`src/rtl/dmem_responder.sv`:
```
// Data-memory responder for the pipeline memory stage: a handshaked
// load/store target with programmable wait states, RISC-V byte/half/word
// sizes, load extension, byte-lane stores and error responses.
module dmem_responder #(
  parameter int unsigned DEPTH_WORDS = 64,
  parameter int unsigned LATENCY     = 2
) (
  input  logic        clk,
  input  logic        reset,
  input  logic        req_valid,
  input  logic        req_we,
  input  logic [31:0] req_addr,
  input  logic [31:0] req_wdata,
  input  logic [1:0]  req_size,
  input  logic        req_unsigned,
  output logic        req_ready,
  output logic        resp_valid,
  output logic [31:0] resp_rdata,
  output logic        resp_err,
  output logic        busy
);

  localparam int unsigned IDX_W = (DEPTH_WORDS > 1) ? $clog2(DEPTH_WORDS) : 1;
  localparam int unsigned CNT_W = 4;
  localparam logic [CNT_W-1:0] CNT_LOAD = CNT_W'(LATENCY - 1);

  typedef enum logic [1:0] {
    ST_IDLE = 2'd0,
    ST_WAIT = 2'd1,
    ST_RESP = 2'd2
  } state_t;

  typedef struct packed {
    logic        we;
    logic [31:0] addr;
    logic [31:0] wdata;
    logic [1:0]  size;
    logic        unsgn;
  } req_t;

  state_t           state_q, state_d;
  logic [CNT_W-1:0] cnt_q, cnt_d;
  req_t             req_q, req_d;
  logic [31:0]      rdata_d;
  logic             err_d;

  logic [31:0]      mem [DEPTH_WORDS];
  logic [IDX_W-1:0] idx;
  logic [31:0]      cur_word;
  logic             acc_err;
  logic [31:0]      load_val;
  logic [31:0]      store_word;
  logic             mem_we;
  logic [31:0]      byte_shift;
  logic [31:0]      half_shift;

  assign idx      = req_q.addr[IDX_W+1:2];
  assign cur_word = mem[idx];

  // Reject illegal size, misalignment and out-of-range word index
  always_comb begin
    acc_err = 1'b0;
    case (req_q.size)
      2'b00:   acc_err = 1'b0;
      2'b01:   acc_err = req_q.addr[0];
      2'b10:   acc_err = |req_q.addr[1:0];
      default: acc_err = 1'b1;
    endcase
    if (req_q.addr[31:2] >= 30'(DEPTH_WORDS)) begin
      acc_err = 1'b1;
    end
  end

  // Select the addressed lane(s) and extend to 32 bits
  always_comb begin
    byte_shift = cur_word >> {req_q.addr[1:0], 3'b000};
    half_shift = cur_word >> {req_q.addr[1], 4'b0000};
    load_val   = cur_word;
    case (req_q.size)
      2'b00: load_val = req_q.unsgn ? {24'h0, byte_shift[7:0]}
                                    : {{24{byte_shift[7]}}, byte_shift[7:0]};
      2'b01: load_val = req_q.unsgn ? {16'h0, half_shift[15:0]}
                                    : {{16{half_shift[15]}}, half_shift[15:0]};
      default: load_val = cur_word;
    endcase
  end

  // Merge store data into the addressed lanes, keeping the other bytes
  always_comb begin
    store_word = cur_word;
    case (req_q.size)
      2'b00:   store_word[{req_q.addr[1:0], 3'b000} +: 8]  = req_q.wdata[7:0];
      2'b01:   store_word[{req_q.addr[1], 4'b0000} +: 16]  = req_q.wdata[15:0];
      default: store_word = req_q.wdata;
    endcase
  end

  // Next-state, request latch, wait counter and access execution
  always_comb begin
    state_d = state_q;
    cnt_d   = cnt_q;
    req_d   = req_q;
    rdata_d = resp_rdata;
    err_d   = resp_err;
    mem_we  = 1'b0;
    case (state_q)
      ST_IDLE: begin
        if (req_valid) begin
          req_d.we    = req_we;
          req_d.addr  = req_addr;
          req_d.wdata = req_wdata;
          req_d.size  = req_size;
          req_d.unsgn = req_unsigned;
          cnt_d       = CNT_LOAD;
          state_d     = ST_WAIT;
        end
      end
      ST_WAIT: begin
        if (cnt_q != '0) begin
          cnt_d = cnt_q - CNT_W'(1);
        end else begin
          state_d = ST_RESP;
          err_d   = acc_err;
          rdata_d = (acc_err || req_q.we) ? 32'h0 : load_val;
          mem_we  = req_q.we && !acc_err;
        end
      end
      ST_RESP: begin
        state_d = ST_IDLE;
      end
      default: begin
        state_d = ST_IDLE;
      end
    endcase
  end

  // State, latched request and registered outputs
  always_ff @(posedge clk) begin
    if (reset) begin
      state_q    <= ST_IDLE;
      cnt_q      <= '0;
      req_q      <= '0;
      resp_rdata <= 32'h0;
      resp_err   <= 1'b0;
      req_ready  <= 1'b1;
      busy       <= 1'b0;
      resp_valid <= 1'b0;
    end else begin
      state_q    <= state_d;
      cnt_q      <= cnt_d;
      req_q      <= req_d;
      resp_rdata <= rdata_d;
      resp_err   <= err_d;
      req_ready  <= (state_d == ST_IDLE);
      busy       <= (state_d != ST_IDLE);
      resp_valid <= (state_d == ST_RESP);
    end
  end

  // Storage array; contents survive reset, a reset edge blocks the commit
  always_ff @(posedge clk) begin
    if (!reset && mem_we) begin
      mem[idx] <= store_word;
    end
  end

endmodule

```
`config.mk`:
```
export PLATFORM = ihp-sg13g2
export DESIGN_NAME = dmem_responder
export DESIGN_NICKNAME = d
export VERILOG_FILES = /design/src/rtl/dmem_responder.sv
export SDC_FILE = /design/constraint.sdc
export NUM_CORES = 2
export LEC_CHECK = 0
export ABC_AREA = 0
export BUFFER_PORTS_ARGS = -buffer_cell sg13g2_buf_4
export CELL_PAD_IN_SITES_DETAIL_PLACEMENT = 0
export CELL_PAD_IN_SITES_GLOBAL_PLACEMENT = 1
export CORE_MARGIN = 22
export CORE_UTILIZATION = 30
export DETAILED_ROUTE_END_ITERATION = 10
export GPL_TIMING_DRIVEN = 0
export PLACE_DENSITY_LB_ADDON = 0.1
export SLEW_MARGIN = 5
export SYNTH_ARGS = -nofsm -noshare
export SYNTH_HDL_FRONTEND = slang
export SYNTH_SLANG_ARGS = --single-unit
```
`constraint.sdc`:
```
create_clock -name clk -period 2.25 [get_ports clk]
set_clock_uncertainty 0.2 [all_clocks]
set_input_delay 0.45 -clock clk [delete_from_list [all_inputs] [get_ports clk]]
set_output_delay 0.45 -clock clk [all_outputs]
set_load 0.01 [all_outputs]
```
======== Word level (Yosys, flattened, before mapping) ========
Memory sizes are Yosys's and may differ from the RTL's. A register that Yosys moved wholly into a read port is not among the register bits.
Index checks and enable logic that the tools add are counted.
W data, S select, Z words.
word-level totals
  output and inout port bits .............. 36
  word-level logic and storage cells ...... 66
  register bits ........................... 110
  memories kept ........................... 1
  latch bits .............................. 0
  input bits .............................. 71
  memory bits (read-only) ................. 0
  bits in writable memories ............... 2048
operators by class
  multipliers ............................. 0
  add/sub/neg operators ................... 3
  bitwise gates (word level) .............. 1
  muxes and demuxes ....................... 21
  divide/modulo/power cells ............... 0
  reductions and logical operators ........ 15
  magnitude comparators ................... 1
  equality and inequality tests ........... 6
  shift-type cells ........................ 6
memories
  name  words  bits a word  rd ports  clocked after memory_dff  wr ports  RTL line  RTL
  mem   64     32           1         1                         1         47        logic [31:0] mem [DEPTH_WORDS];
operators with widths
  operator                   count
  $pmux W32 S2               2
  $mux W32                   3
  $bwmux W32                 2
  $shift A16 B7 Y32 const A  1
  $shift A8 B7 Y32 const A   1
  $shiftx A16 B7 Y32         1
  $shiftx A8 B7 Y32          1
  $shr A32 B5 Y16            1
  $shr A32 B5 Y8             1
  $ge A30 B7 Y1 const B      1
  $neg A5 Y7                 2
  $mux W6                    2
  $mux W4                    2
  $pmux W4 S2                1
  $logic_not A2 Y1           3
  $mux W1                    5
  $eq A2 B1 Y1 const B       2
  $eq A2 B2 Y1 const B       2
  $mux W2                    2
  $ne A2 B2 Y1 const B       2
  $pmux W2 S2                1
  $reduce_and A2 Y1          2
  $reduce_bool A2 Y1         2
  $reduce_bool A4 Y1         1
  other kinds (8)            10

======== Logic depth before layout (Yosys ltp) ========
  word-level depth ........................ 10
  gate-level depth with buffers ........... 16
  gate-level depth less buffers ........... 9

======== Least setup slack after synthesis ========
OpenSTA, ideal clock, no wires.
  path type ............................... register to register
  start point ............................. reg with a tool-made name
  end point ............................... mem mem[16][27]
  library setup time ...................... 122 ps
  period minus slack after synthesis ...... 2109 ps
  arrival ................................. 1787 ps
  data required time ...................... 1928 ps
  stages on the path, launching flop included .. 14
  buffers on the path ..................... 7
  slack ................................... 141 ps
  path through ............................ dfrbpq_1 > buf_8 > buf_8 > buf_8 > buf_4 > mux4_1 > mux2_1 > mux4_1 > mux2_1 > a221oi_1 > buf_1 > buf_8 > buf_4 > o21ai_1
RTL lines
  element           RTL line
  end: declaration  47

==> run_summary.xml <==
<?xml version="1.0" encoding="UTF-8"?>
<metrics>
  <group name="setup_path">
    <metric name="worst_path_max_delay_cell" unit="">mux4_1</metric>
    <metric name="cell_family_contributing_the_most_delay_on_the_critical_path" unit="">buffers and inverters</metric>
    <metric name="cp_data_arrival_time" unit="ns">4.13</metric>
    <metric name="critPathCaptureType" unit="">flip-flop</metric>
    <metric name="crit_path_cell_trace" unit="">buf_16 &gt; buf_8 &gt; buf_8 &gt; buf_4 &gt; buf_4 &gt; mux4_1 &gt; mux4_1 &gt; mux2_1 &gt; nor2_2 &gt; a21oi_2 &gt; nor2b_1 &gt; a221oi_1 &gt; buf_1 &gt; buf_8 &gt; buf_1 &gt; buf_2 &gt; buf_1 &gt; o21ai_1</metric>
    <metric name="critical_path_required" unit="ns">2.43</metric>
    <metric name="ws_path_type" unit="">reg2reg</metric>
    <metric name="worst-r2r-cell-count" unit="">18</metric>
    <metric name="cp_num_buf_inv" unit="">10</metric>
    <metric name="reg2reg_to" unit="">mem[10][8]</metric>
    <metric name="r2r_slack" unit="ns">-1.70</metric>
    <metric name="critical_path.max_fanout" unit="">8</metric>
    <metric name="crit_path_start_kind" unit="">flip-flop</metric>
    <metric name="slowest_delay" unit="ns">0.39</metric>
  </group>
  <group name="route">
    <metric name="dr_total_vias" unit="">87129</metric>
    <metric name="metal2Wirelength" unit="um">384000</metric>
    <metric name="drtAntennaViolNets" unit="">0</metric>
    <metric name="drt-total-wl" unit="um">854000</metric>
    <metric name="first_pass_iters" unit="">5</metric>
    <metric name="detail_route.drc_violations" unit="">0</metric>
    <metric name="viasPerCell" unit="">6.77</metric>
    <metric name="drt_iter0_markers" unit="">8562</metric>
    <metric name="detailroute.wirelength.metal4" unit="um">58400</metric>
    <metric name="metal3WireLength" unit="um">399000</metric>
    <metric name="routedWlPerCell" unit="um">66.3</metric>
  </group>
  <group name="synthesis">
    <metric name="mean_post_synth_cell_area" unit="um2">21.1</metric>
    <metric name="post_synth_instance_area" unit="um2">191000</metric>
    <metric name="yosysWarnings" unit="">1</metric>
    <metric name="yosys_register_bits" unit="">2163</metric>
    <metric name="ys_seq_area_share" unit="%">55.6</metric>
    <metric name="ys_types" unit="">35</metric>
    <metric name="synthCells" unit="">9047</metric>
  </group>
  <group name="clock_tree">
    <metric name="buffer_depth_of_the_longest_clock_path" unit="">4</metric>
    <metric name="worst_setup_hold_path_clk_slew" unit="ns">0.03</metric>
    <metric name="cts.htree.levels" unit="">6</metric>
    <metric name="cts_buffers" unit="">340</metric>
    <metric name="ctsRootBufferMaster" unit="">buf_16</metric>
    <metric name="clock_tree_from_tritoncts" unit="">done</metric>
    <metric name="insertion_delay" unit="ns">0.52</metric>
    <metric name="cts_num_sinks" unit="">2163</metric>
  </group>
  <group name="sta">
    <metric name="relSlewSlack" unit="%">68.3</metric>
    <metric name="max_clock_freq" unit="GHz">0.253</metric>
    <metric name="tightest_slew" unit="ns">0.795</metric>
    <metric name="drv_fanout" unit="">5</metric>
    <metric name="finalWorstPathRequiredPeriod" unit="ns">3.95</metric>
    <metric name="hold_ws" unit="ns">0.0785</metric>
    <metric name="setup_violations" unit="">2080</metric>
    <metric name="fin_crit_sh" unit="%">176</metric>
    <metric name="slew_viol_final" unit="">0</metric>
    <metric name="timing.final.ws_setup" unit="ns">-1.70</metric>
    <metric name="finalHoldViolCount" unit="">0</metric>
    <metric name="fin_setup_tns" unit="ns">-2561.76</metric>
    <metric name="setup_repair_after_global_routing_missed_its_margin" unit="">true</metric>
  </group>
  <group name="global_route">
    <metric name="gr_util_all_layers" unit="%">15.0</metric>
    <metric name="globalRoutemetal4Util" unit="%">1.74</metric>
    <metric name="first_pass_grt_wire_length" unit="um">1060000</metric>
    <metric name="metal3_usage" unit="%">25.5</metric>
    <metric name="initial_antenna_violation_count" unit="">49</metric>
    <metric name="metal2_usage" unit="%">32.7</metric>
    <metric name="first_global_vias" unit="">82357</metric>
    <metric name="grt_max_degree" unit="">17</metric>
    <metric name="grt_overflow_total" unit="">0</metric>
    <metric name="busiest_layer" unit="">Metal2</metric>
  </group>
  <group name="floorplan">
    <metric name="dieHeight" unit="um">841</metric>
    <metric name="tapcell.inserted" unit="">0</metric>
    <metric name="core_region_area" unit="um2">633000</metric>
    <metric name="fp.dieArea" unit="um2">707000</metric>
    <metric name="boundaryPins" unit="">107</metric>
    <metric name="die_width" unit="um">841</metric>
    <metric name="placement_rows" unit="">210</metric>
    <metric name="floorplan.initialDensity" unit="%">30.1</metric>
  </group>
  <group name="status">
    <metric name="status" unit="">finished, violations left</metric>
    <metric name="failed_checks" unit="">fanout limit, setup timing</metric>
  </group>
  <group name="pwr">
    <metric name="power.ir.vdd_worst" unit="mV">11.4</metric>
    <metric name="net_switching_power" unit="uW">18700</metric>
    <metric name="power-per-cell-area" unit="nW/um2">409</metric>
    <metric name="power.share.switching" unit="%">18.7</metric>
    <metric name="leakage" unit="uW">26.1</metric>
    <metric name="power.sequential.fraction" unit="%">52.4</metric>
    <metric name="power.share.combinational" unit="%">8.7</metric>
    <metric name="clock_power_share" unit="%">38.9</metric>
    <metric name="cellInternalPower" unit="uW">81100</metric>
  </group>
  <group name="cells_and_area">
    <metric name="layout-drive-gt1-share" unit="%">15.8</metric>
    <metric name="finalNetCount" unit="">12882</metric>
    <metric name="layout-area-overhead-vs-synth" unit="%">28.1</metric>
    <metric name="postLayoutCoreUtil" unit="%">38.6</metric>
  </group>
  <group name="min_path">
    <metric name="timing.hold.worst_endpoint" unit="">mem[50][27]</metric>
    <metric name="timing.hold.worst.start" unit="">mem[50][27]</metric>
    <metric name="hold_class" unit="">reg2reg</metric>
    <metric name="hold_critical_path_depth" unit="">2</metric>
  </group>
  <group name="place">
    <metric name="routabilityCongestion" unit="">0.499</metric>
    <metric name="hpwlAfterDp" unit="um">694000</metric>
    <metric name="io_buffers" unit="">106</metric>
  </group>
  <group name="flow_run">
    <metric name="max_cap_viol_count" unit="">0</metric>
  </group>
</metrics>
[cells in the final DEF (no fill, tap or decap), drive strengths merged, types with 8 or more instances in the layout]
| cell type | count |
|---|---|
| buf | 2643 |
| tiehi | 2163 |
| dfrbpq | 2163 |
| nand2 | 2080 |
| o21ai | 1855 |
| mux4 | 578 |
| nor2 | 434 |
| a21oi | 396 |
| mux2 | 120 |
| dlygate4sd3 | 70 |
| a22oi | 66 |
| a221oi | 54 |
| and2 | 40 |
| nand2b | 35 |
| nand3 | 31 |
| inv | 31 |
| nor2b | 29 |
| nor4 | 21 |
| nor3 | 17 |
| nand4 | 13 |
| antennanp | 11 |
| or2 | 8 |
[cell usage after synthesis]
master    number  area share, %
a221oi_1      54           0.41
inv_2          1         0.0038
mux2_1       120            1.1
nand2_1     2035            7.8
and4_1         3          0.023
nor4_2         4          0.046
buf_1        118           0.45
buf_2        242            1.2
o21ai_1     1855            8.8
buf_8        251            3.1
nand4_1       13          0.074
nand3_1       31           0.15
nand3b_1       1         0.0067
nor3_1        14          0.067
nor2_2         6          0.034
dfrbpq_1    2163             56
and2_1        40           0.19
buf_4        380            2.9
nand2b_1      35           0.17
or2_1          8          0.038
nand2_2       45           0.26
nor3_2         3          0.026
nor2_1       428            1.6
a22oi_1       66           0.38
a21oi_1      391            1.9
and3_1         2          0.013
a21o_1         6          0.040
nor4_1        17          0.097
nor2b_2        4          0.027
mux4_1       578             12
nor2b_1       25           0.12
inv_1         30          0.086
buf_16        72            1.7
tiehi          1         0.0038
a21oi_2        5          0.038
[flip-flops by register name (all words and copies together), names as in the netlist, named ones only]
register and flops:
mem 2048, req_q 62, resp_rdata 32, idx 6
cnt_q 4, busy 1, req_ready 1, resp_err 1
resp_valid 1, state_q 1
[cells by family (layout without fill, tap and decap cells)]
family / after synthesis / in the layout / synth area share [%]
and+or+nand+nor: 2714 / 2714 / 10.7
AOI/OAI and AO/OA: 2377 / 2377 / 11.6
DFF: 2163 / 2163 / 55.6
buffers and inverters: 1094 / 2744 / 9.41
muxes: 698 / 698 / 12.7
other: 1 / 2174 / 0.00381
[cell type report]
type / count / area [um2]
fill: 38302 / 388000
clock buffer: 390 / 17700
tie: 2163 / 15700
multi-input combinational: 5789 / 66900
inverter: 31 / 180
sequential: 2163 / 106000
antenna: 11 / 59.9
buffer: 1060 / 20300
timing repair buffer: 1263 / 17200
[worst register-to-register path, stage by stage, from the launching register on]
cell	delay, ns
dfrbpq_2	0.20
buf_16	0.09
buf_8	0.08
buf_8	0.09
buf_4	0.17
buf_4	0.27
mux4_1	0.40
mux4_1	0.26
mux2_1	0.15
nor2_2	0.19
a21oi_2	0.21
nor2b_1	0.15
a221oi_1	0.10
buf_1	0.22
buf_8	0.14
buf_1	0.25
buf_2	0.20
buf_1	0.31
o21ai_1	0.14
[power by group through the flow]
stage	sequential, uW	clock (uW)	combinational, uW
finish	52300	38800	8690
global route	52200	40000	9020
CTS	52300	38500	8190
detailed placement	52700	0	7360
global placement	52700	0	6450
floorplan	52700	0	3670
[worst max path at each step]
stage,end,slack [ns],cells after the start
after floorplan,mem[16][27],0.14,13
after global placement,mem[17][29],-2.14,14
after detailed placement,mem[32][11],-6.28,23
after CTS,mem[26][18],-1.81,19
after global routing,mem[26][18],-1.89,19
final,mem[10][8],-1.70,18
[routing by layer]
layer	vias up	share of wire, %
Metal3	4013	47
Metal1	39224	-
Metal5	-	1.5
Metal2	43613	45
Metal4	279	6.8
[repair_timing]
action                                  4_1_cts  5_1_grt
gates resized for setup                     938      183
endpoints found under the setup margin     2080     2082
pin swaps                                    40       30
hold buffers                                 70        0
setup buffers                               136      124
hold endpoints to repair                     81        0
[per-stage QoR]
stage          std cells  instance area (um2)  total power (uW)  worst slack [ns]
2_1_floorplan      11209               206000             56300             0.141
3_3_place_gp       11315               208000             59100             -2.14
3_5_place_dp       12146               214000             60100             -6.28
4_1_cts            12739               241000             99000             -1.81
5_1_grt            12862               244000            101000             -1.89
6_report           12870               244000             99800             -1.70
Note: power is estimated with default switching activity, not from simulation.
